`src/rtl/qspi_host.sv`:
```
`default_nettype none
// ============================================================================
// qspi_host : QSPI initiator, 4-bit cmd/dummy/payload frames, SPI mode 0
// Revision  : 1.0
// ============================================================================
module qspi_host #(
    parameter int CLK_DIV      = 2,
    parameter int DUMMY_CYCLES = 2,
    parameter int CS_HOLD      = 2,
    parameter int LEN_W        = 16
) (
    input  logic             clk,
    input  logic             async_nreset,
    input  logic             start,
    input  logic [7:0]       cmd,
    input  logic             rd,
    input  logic [LEN_W-1:0] len,
    input  logic [7:0]       tx_data,
    input  logic             tx_valid,
    output logic             tx_ready,
    output logic [7:0]       rx_data,
    output logic             rx_valid,
    output logic             busy,
    output logic             done,
    output logic             qspi_clk,
    output logic             qspi_ncs,
    output logic [3:0]       qspi_io_out,
    output logic [3:0]       qspi_io_oe,
    input  logic [3:0]       qspi_io_in
);
    localparam int DIV_W  = $clog2(CLK_DIV + 1);
    localparam int DUM_W  = $clog2(DUMMY_CYCLES + 1);
    localparam int HOLD_W = $clog2(CS_HOLD + 1);

    typedef enum logic [2:0] {
        S_IDLE  = 3'd0,
        S_CMD   = 3'd1,
        S_DUMMY = 3'd2,
        S_READ  = 3'd3,
        S_WRITE = 3'd4,
        S_HOLD  = 3'd5
    } state_t;

    state_t            state, state_nx;
    logic [DIV_W-1:0]  div_cnt;
    logic [DUM_W-1:0]  dum_cnt;
    logic [HOLD_W-1:0] hold_cnt;
    logic [LEN_W-1:0]  cnt;
    logic              rd_lat, nib, stall, have_byte;
    logic [7:0]        tx_buf;
    logic [3:0]        lo_nib, rx_hi;

    logic              active, phase_end, rise, fall, need_byte, take, byte_ok;
    logic              dum_last, hold_last;
    logic [7:0]        byte_in;

    always_comb begin
        active    = (state == S_CMD) || (state == S_DUMMY) || (state == S_READ) || (state == S_WRITE);
        phase_end = (div_cnt == DIV_W'(CLK_DIV - 1));
        rise      = active && !stall && phase_end && !qspi_clk;
        fall      = active && !stall && phase_end && qspi_clk;
        // A byte is wanted during the final high phase of the current byte, or while stalled.
        need_byte = ((state == S_CMD) || (state == S_WRITE)) && nib && !rd_lat && (cnt != '0);
        tx_ready  = need_byte && (qspi_clk || stall) && !have_byte;
        take      = tx_valid && tx_ready;
        byte_ok   = have_byte || take;
        byte_in   = have_byte ? tx_buf : tx_data;
        dum_last  = (dum_cnt == DUM_W'(DUMMY_CYCLES - 1));
        hold_last = (hold_cnt == HOLD_W'(CS_HOLD - 1));
    end

    always_ff @(posedge clk or negedge async_nreset) begin
        if (!async_nreset) state <= S_IDLE;
        else               state <= state_nx;
    end

    always_comb begin
        state_nx = state;
        case (state)
            S_IDLE:  if (start) state_nx = S_CMD;
            S_CMD:   if (fall && nib) state_nx = (cnt == '0) ? S_HOLD : (rd_lat ? S_DUMMY : S_WRITE);
            S_DUMMY: if (fall && dum_last) state_nx = S_READ;
            S_READ:  if (fall && nib && (cnt == LEN_W'(1))) state_nx = S_HOLD;
            S_WRITE: if (fall && nib && (cnt == '0)) state_nx = S_HOLD;
            S_HOLD:  if (hold_last) state_nx = S_IDLE;
            default: state_nx = S_IDLE;
        endcase
    end

    always_ff @(posedge clk or negedge async_nreset) begin
        if (!async_nreset) begin
            qspi_ncs    <= 1'b1;
            qspi_clk    <= 1'b0;
            qspi_io_oe  <= 4'h0;
            qspi_io_out <= 4'h0;
            busy        <= 1'b0;
            done        <= 1'b0;
            rx_valid    <= 1'b0;
            rx_data     <= 8'h00;
            rx_hi       <= 4'h0;
            lo_nib      <= 4'h0;
            tx_buf      <= 8'h00;
            have_byte   <= 1'b0;
            stall       <= 1'b0;
            nib         <= 1'b0;
            rd_lat      <= 1'b0;
            cnt         <= '0;
            div_cnt     <= '0;
            dum_cnt     <= '0;
            hold_cnt    <= '0;
        end else begin
            done     <= 1'b0;
            rx_valid <= 1'b0;
            if (take) begin
                tx_buf    <= tx_data;
                have_byte <= 1'b1;
            end
            if (state == S_IDLE) begin
                dum_cnt  <= '0;
                hold_cnt <= '0;
                if (start) begin
                    qspi_ncs    <= 1'b0;
                    busy        <= 1'b1;
                    qspi_io_oe  <= 4'hF;
                    qspi_io_out <= cmd[7:4];
                    lo_nib      <= cmd[3:0];
                    rd_lat      <= rd;
                    cnt         <= len;
                    nib         <= 1'b0;
                    div_cnt     <= '0;
                    qspi_clk    <= 1'b0;
                    stall       <= 1'b0;
                    have_byte   <= 1'b0;
                end
            end else if (state == S_HOLD) begin
                hold_cnt <= hold_cnt + 1'b1;
                if (hold_last) begin
                    qspi_ncs   <= 1'b1;
                    qspi_io_oe <= 4'h0;
                    busy       <= 1'b0;
                    done       <= 1'b1;
                end
            end else if (stall) begin
                // sck parked low, io held; the new byte's low phase begins next cycle.
                if (take) begin
                    qspi_io_out <= tx_data[7:4];
                    lo_nib      <= tx_data[3:0];
                    cnt         <= cnt - LEN_W'(1);
                    nib         <= 1'b0;
                    div_cnt     <= '0;
                    stall       <= 1'b0;
                    have_byte   <= 1'b0;
                end
            end else begin
                div_cnt <= phase_end ? '0 : div_cnt + 1'b1;
                if (rise) begin
                    qspi_clk <= 1'b1;
                    if (state == S_READ) begin
                        if (!nib) begin
                            rx_hi <= qspi_io_in;
                        end else begin
                            rx_data  <= {rx_hi, qspi_io_in};
                            rx_valid <= 1'b1;
                        end
                    end
                end
                if (fall) begin
                    qspi_clk <= 1'b0;
                    case (state)
                        S_DUMMY: dum_cnt <= dum_cnt + 1'b1;
                        S_READ: begin
                            nib <= ~nib;
                            if (nib) cnt <= cnt - LEN_W'(1);
                        end
                        default: begin
                            if (!nib) begin
                                qspi_io_out <= lo_nib;
                                nib         <= 1'b1;
                            end else if (cnt != '0) begin
                                if (rd_lat) begin
                                    qspi_io_oe <= 4'h0;
                                    nib        <= 1'b0;
                                end else if (byte_ok) begin
                                    qspi_io_out <= byte_in[7:4];
                                    lo_nib      <= byte_in[3:0];
                                    cnt         <= cnt - LEN_W'(1);
                                    nib         <= 1'b0;
                                    have_byte   <= 1'b0;
                                end else begin
                                    stall <= 1'b1;
                                end
                            end
                        end
                    endcase
                end
            end
        end
    end
endmodule
`default_nettype wire
```
`config.mk`:
```
export PLATFORM = asap7
export DESIGN_NAME = qspi_host
export DESIGN_NICKNAME = d
export VERILOG_FILES = /design/src/rtl/qspi_host.sv
export SDC_FILE = /design/constraint.sdc
export NUM_CORES = 1
export LEC_CHECK = 0
export BUFFER_PORTS_ARGS = -buffer_cell BUFx2_ASAP7_75t_R
export CELL_PAD_IN_SITES_DETAIL_PLACEMENT = 1
export CELL_PAD_IN_SITES_GLOBAL_PLACEMENT = 2
export CORE_UTILIZATION = 38
export CORNER = WC
export CTS_BUF_LIST = BUFx16f_ASAP7_75t_R
export CTS_CLUSTER_DIAMETER = 50
export CTS_CLUSTER_SIZE = 10
export DETAILED_ROUTE_END_ITERATION = 12
export PLACE_DENSITY = 0.78
export SKIP_CTS_REPAIR_TIMING = 1
export SLEW_MARGIN = 0
export SYNTH_ARGS = -nofsm -noshare
export SYNTH_HDL_FRONTEND = slang
export SYNTH_SLANG_ARGS = --single-unit
```
`constraint.sdc`:
```
# times in ps, capacitances in fF
create_clock -name clk -period 570 [get_ports clk]
set_clock_uncertainty 5 [all_clocks]
set_input_delay 114 -clock clk [delete_from_list [all_inputs] [get_ports clk]]
set_output_delay 114 -clock clk [all_outputs]
set_load 2 [all_outputs]
```
Yosys cells after proc, flatten, opt, wreduce, memory -nomap -nowiden
Index checks and enable logic that the tools add are counted.

Memories: 0. Bits in latches: 0. Register bits: 66. RAM bits: 0. Word-level logic and storage cells: 232. Output and inout bits: 22. Memory bits (read-only): 0.

Shifts and indexed selects: 0. Bitwise logic cells: 4. Equality and inequality tests: 28. Reduce and logical (&&, ||, !) cells: 57. Divide/modulo/power cells: 0. $add $sub $neg: 4. $lt $le $gt $ge: 0. Muxes and demuxes: 119. Multiply operators: 0.

Operator list (count): two-way mux 16 bit (11); two-way mux 4 bit (32); two-way mux 1 bit (51); one-hot mux 16 bit (2 select lines) (1); nonzero test 3 bit (9); two-way mux 2 bit (13); two-way mux 3 bit (8); one-hot mux 3 bit (6 select lines) (1); AND reduction 6 bit (3); AND reduction 9 bit (2); equality test 16 x 1 -> 1 bit (second input constant) (1); zero test 16 bit (1); AND reduction 8 bit (2); nonzero test 16 bit (1); subtractor 16 x 1 -> 16 bit (second input constant) (1); != test 3 x 1 -> 1 bit (second input constant) (5); logical AND 1 bit (14); != test 4 x 1 -> 1 bit (second input constant) (3); != test 2 x 1 -> 1 bit (second input constant) (5); two-way mux 8 bit (1); AND reduction 4 bit (2); nonzero test 2 bit (4); nonzero test 4 bit (2); adder 2 x 1 -> 2 bit (second input constant) (3); 17 further kinds (36).

Depth between registers and ports, before layout
Word-level depth: 18. Gate-level depth with buffers: 9. Depth with buffers taken out: 6.

Worst setup path after synthesis
OpenSTA, ideal clock, no wires.

Path kind: reg2reg. From: register stall. To: register cnt[15]. Arrival time: 487.8 ps. Setup slack: 38.4 ps. Period minus slack after synthesis: 531.6 ps. Path buffers: 2. Required time: 526.2 ps. Cell stages (with the launch flop): 9. Path through: DFFASRHQNx1 > AND2x2 > OR5x1 > OR3x1 > AO32x1 > BUFx6f > BUFx6f > OR4x1 > OAI21x1.

Longest elaborated chain between the ends: 7. Elaborated cells between the ends (all ways): 20.

RTL lines: start: declaration (RTL line 49) `logic rd_lat, nib, stall, have_byte;`; start signal: assignment (RTL line 104) `stall <= 1'b0;`; start signal: assignment (RTL line 132) `stall <= 1'b0;`; start signal: assignment (RTL line 151) `stall <= 1'b0;`; logical OR 1 bit (RTL line 64) `tx_ready = need_byte && (qspi_clk || stall) && !have_byte;`; logical AND 1 bit (2 in a row) (RTL line 64); logical AND 1 bit (RTL line 65) `take = tx_valid && tx_ready;`; logical OR 1 bit (RTL line 66) `byte_ok = have_byte || take;`; nonzero test 4 bit (no line); AND reduction 9 bit (no line); end signal: assignment (RTL line 128) `cnt <= len;`; end signal: assignment (RTL line 148) `cnt <= cnt - LEN_W'(1);`; end signal: assignment (RTL line 173) `if (nib) cnt <= cnt - LEN_W'(1);`; end: declaration (RTL line 48) `logic [LEN_W-1:0] cnt;`.

Several ways; a longest one is shown, not always the timed one. The select of a mux whose other input is x is not followed. A chain may end at the register's enable or synchronous reset.

Worst setup path in the final report
From: register cnt[10]. To: register qspi_io_out[3].

Longest elaborated chain between the ends: 8. Elaborated cells between the ends (all ways): 10.

RTL lines: nonzero test 16 bit * (RTL line 63, 179); logical AND 1 bit (RTL line 63) `need_byte = ((state == S_CMD) || (state == S_WRITE)) && nib && !rd_lat && (cnt != '0);`; logical AND 1 bit (2 in a row) (RTL line 64); logical AND 1 bit (RTL line 65); logical OR 1 bit (RTL line 66); != test 4 x 1 -> 1 bit (no line); AND reduction 8 bit (no line) *; end signal: assignment (RTL line 125) `qspi_io_out <= cmd[7:4];`; end signal: assignment (RTL line 146) `qspi_io_out <= tx_data[7:4];`; end signal: assignment (RTL line 177) `qspi_io_out <= lo_nib;`; end: declaration (RTL line 27) `output logic [3:0] qspi_io_out,`.

Mark *: on every way between the ends. The rest lies on a longest branch, timed or not.

==> flow_summary.toml <==
[timing]
setup_tns_ps = 0
maxSlewHeadroom_pct = 41.7
slew_viol_final = 0
setup_viol = 0
fin_crit_ps = 551
period_share_pct = 96.7
tightestPinTransition_ps = 187
fmax_ghz = 1.81
hold_viol_final = 0
rsz0062_at_grt = "no"
hold_ws_ps = 72.4

[route]
detail_route.wl_per_cell_um = 2.01
drt-initial-drc-count = 94
drcViolationCount = 0
viasPerCell = 6.76
num_vias = 4495
drt_first_pass_iters = 4
drt-total-wl_mm = 1.33
ant_nets = 0

[cells_and_area]
drive_gt1_share_pct = 31.8
diodes = 0
fin_nets = 611
area_delta_synth_final_pct = 21.2
fillers = 1040

[pwr]
switching_share_pct = 35.4
comb_power_share_pct = 40.9
vdd_drop_max_v = 0.00194
p_per_area_nw_per_um2 = 6570
pwr-share-seq_pct = 29.2
total_power_mw = 0.471
power_leakage_nw = 785
internal-power_mw = 0.303
p_sw_mw = 0.167
pwr-share-clk_pct = 29.8

[clock_network]
clkSinkCount = 63
clk_latency_ps = 66
path_clk_slew_ps = 16
cts_max_path_buffers = 2
cts_buffers = 9
cts_tree = "built"
root_buffer = "BUFx16f"
cts.htree.levels = 3

[global_route]
grt_max_degree = 38
grt_pass1_wl_mm = 2.15
grt_overflow = 0
grt_pass1_vias = 4446
grt.total_usage_pct = 8.01

[yosys]
synth_seq_cells = 63
synth-compound-area-share_pct = 24.4
synth.cell_area_um2 = 59.1
synthCells = 445
synthFlopType = "DFFASRHQNx1"
synthDistinctLibCells = 35
ys_warn_count = 1
avgSynthCellArea_um2 = 0.133
synthSimpleGateAreaFrac_pct = 24.2
synth_adder_area_share_pct = 0
synth_comb_area_leader = "compound AO/OA/AOI/OAI gates"
seq_area_frac_synth_pct = 40.4
async_reset_ff_share_pct = 100
synthXorXnorAreaFrac_pct = 2.17

[place]
routabilityCongestion = 0.563
portBuffers = 62
dpl.hpwl_mm = 1.01

[floorplan]
pin_count = 63
die_area_um2 = 209
row_count = 45
dieHeight_um = 14.5
initial_core_util_pct = 39.2
die_x_um = 14.5
coreArea_um2 = 151

[worst_setup_path]
crit_path_cell_trace = "AND4x1 -> AND4x2 -> OR3x1 -> BUFx3 -> AO32x1 -> NOR2x1 -> AOI21x1"
r2r_cells = 7
cp.required_ps = 596
r2r_end = "qspi_io_out[3]$_DFFE_PN0P_"
path_max_fanout = 21
crit_path_top_delay_cell = "DFFASRHQNx1"
r2r_setup_slack_ps = 19
max_stage_delay_ps = 101
critPathArrivalTime_ps = 577
critPathLaunch = "cnt[10]$_DFFE_PN0P_"
end_kind = "flop"
worstReg2RegStart = "cnt[10]$_DFFE_PN0P_"
endpoint = "qspi_io_out[3]$_DFFE_PN0P_"
crit_path_start_kind = "flop"
worst-setup-path-type = "reg2reg"

[status]
status = "completed"

[min_path]
hp-class = "in2async"

[job]
maxCapViolCount = 0
-- logic make-up (layout without fill, tap and decap cells) --
kind of cell / Yosys count / in the layout
other: 1 / 63
AND/OR/NAND/NOR: 155 / 155
flip-flops: 63 / 63
XOR/XNOR: 8 / 8
AO/OA/AOI/OAI: 130 / 130
buffers and inverters: 88 / 156
-- power by group through the flow --
stage | sequential (mW) | combinational, mW | clock, mW
after floorplan | 0.138 | 0.165 | 0
after global placement | 0.139 | 0.191 | 0
after detailed placement | 0.139 | 0.193 | 0
after CTS | 0.138 | 0.194 | 0.142
after global routing | 0.140 | 0.203 | 0.146
final | 0.138 | 0.193 | 0.141
-- final cells by class --
cell class                 count  area [um^2]  share of cell area [%]
sequential                    63         23.9                    33.3
tie                           63         2.76                    3.85
clock inverter                 7        0.598                   0.834
tap                           90         2.62                    3.66
multi-input combinational    293         30.0                    41.9
timing repair buffer          84         6.42                    8.95
inverter                      56         2.46                    3.44
clock buffer                   9         2.89                    4.03
-- layout by cell type, fill, tap and decap left out, types with 3 or more instances in the layout --
master / synthesis / layout
XNOR2x2: 4 / 4
DFFASRHQNx1: 63 / 63
XOR2x2: 4 / 4
AO32x1: 6 / 6
BUFx16f: 0 / 9
BUFx3: 3 / 4
AO21x1: 30 / 30
INVx1: 55 / 55
AND2x2: 25 / 25
AO221x1: 4 / 4
AOI21x1: 20 / 20
OR4x1: 12 / 12
TIEHIx1: 1 / 63
OAI21x1: 12 / 12
NOR2x1: 19 / 19
AND4x1: 10 / 10
AND5x1: 4 / 4
BUFx2: 24 / 76
INVx5: 0 / 3
AND3x1: 23 / 23
OA211x2: 6 / 6
OR2x2: 5 / 5
AO22x1: 15 / 15
OA21x2: 32 / 32
OR3x1: 25 / 25
NAND2x1: 26 / 26
-- through the flow --
| stage | utilization (%) | worst slack [ps] | cell area, um^2 | std cells |
|---|---|---|---|---|
| after floorplan | - | 38.4 | 61.8 | 507 |
| after global placement | 45.2 | 27.9 | 68.2 | 649 |
| after detailed placement | 45.2 | 23.2 | 68.2 | 649 |
| after CTS | 47.5 | 24.0 | 71.6 | 665 |
| after global routing | 47.5 | 0.480 | 71.6 | 665 |
| final | 47.5 | 18.9 | 71.6 | 665 |
-- state kept, by name, summed over array words and instances (netlist names), 2 cells and up --
signal and flops:
div_cnt 2, rx_data 8, tx_buf 8, rx_hi 4, state 3, qspi_io_out 4, cnt 16, dum_cnt 2
lo_nib 4, hold_cnt 2
-- worst min path at each step --
stage | endpoint | slack, ps | cells past startpoint
3_5_place_dp | lo_nib[2]$_DFFE_PN0P_ | 76 | 1
2_1_floorplan | qspi_ncs$_DFFE_PN1P_ | 66 | 0
4_1_cts | tx_buf[3]$_DFFE_PN0P_ | 75 | 1
5_1_grt | rx_data[3]$_DFFE_PN0P_ | 74 | 2
6_report | tx_buf[3]$_DFFE_PN0P_ | 72 | 1
3_3_place_gp | lo_nib[2]$_DFFE_PN0P_ | 76 | 1
-- critical path: cells and delay by family (launching register included) --
| kind | cells | cell delay, ps |
|---|---|---|
| flops | 1 | 101 |
| simple gates | 4 | 240 |
| compound gates | 2 | 104 |
| buf+inv | 1 | 63 |
-- synthesized netlist by cell type, types with 3 or more instances --
library cell,n,area share (%)
XOR2x2,4,1.1
AND2x2,25,3.7
NOR2x1,19,2.8
AO22x1,15,3.3
OR3x1,25,3.7
OR4x1,12,2.1
AO21x1,30,4.4
OA211x2,6,1.2
XNOR2x2,4,1.1
BUFx6f,4,0.99
BUFx3,3,0.44
NAND2x1,26,3.8
DFFASRHQNx1,63,40
AND3x1,23,3.4
AND5x1,4,0.79
OAI21x1,12,2.4
AO221x1,4,0.99
AND4x1,10,1.7
OR2x2,5,0.74
OA21x2,32,5.5
AOI21x1,20,3.9
BUFx2,24,3.0
INVx1,55,4.1
AO32x1,6,1.2
-- layer usage --
metal  track usage [%]  vias up  wire [um]
M1                   -     1726          -
M2                17.3     2555        528
M3                16.8      172        693
M4                1.94       42         67
M5                2.97        0         45
M6                   0        0          0
M7                   0        -          0
No activity file was read; power rests on OpenSTA's default activity.
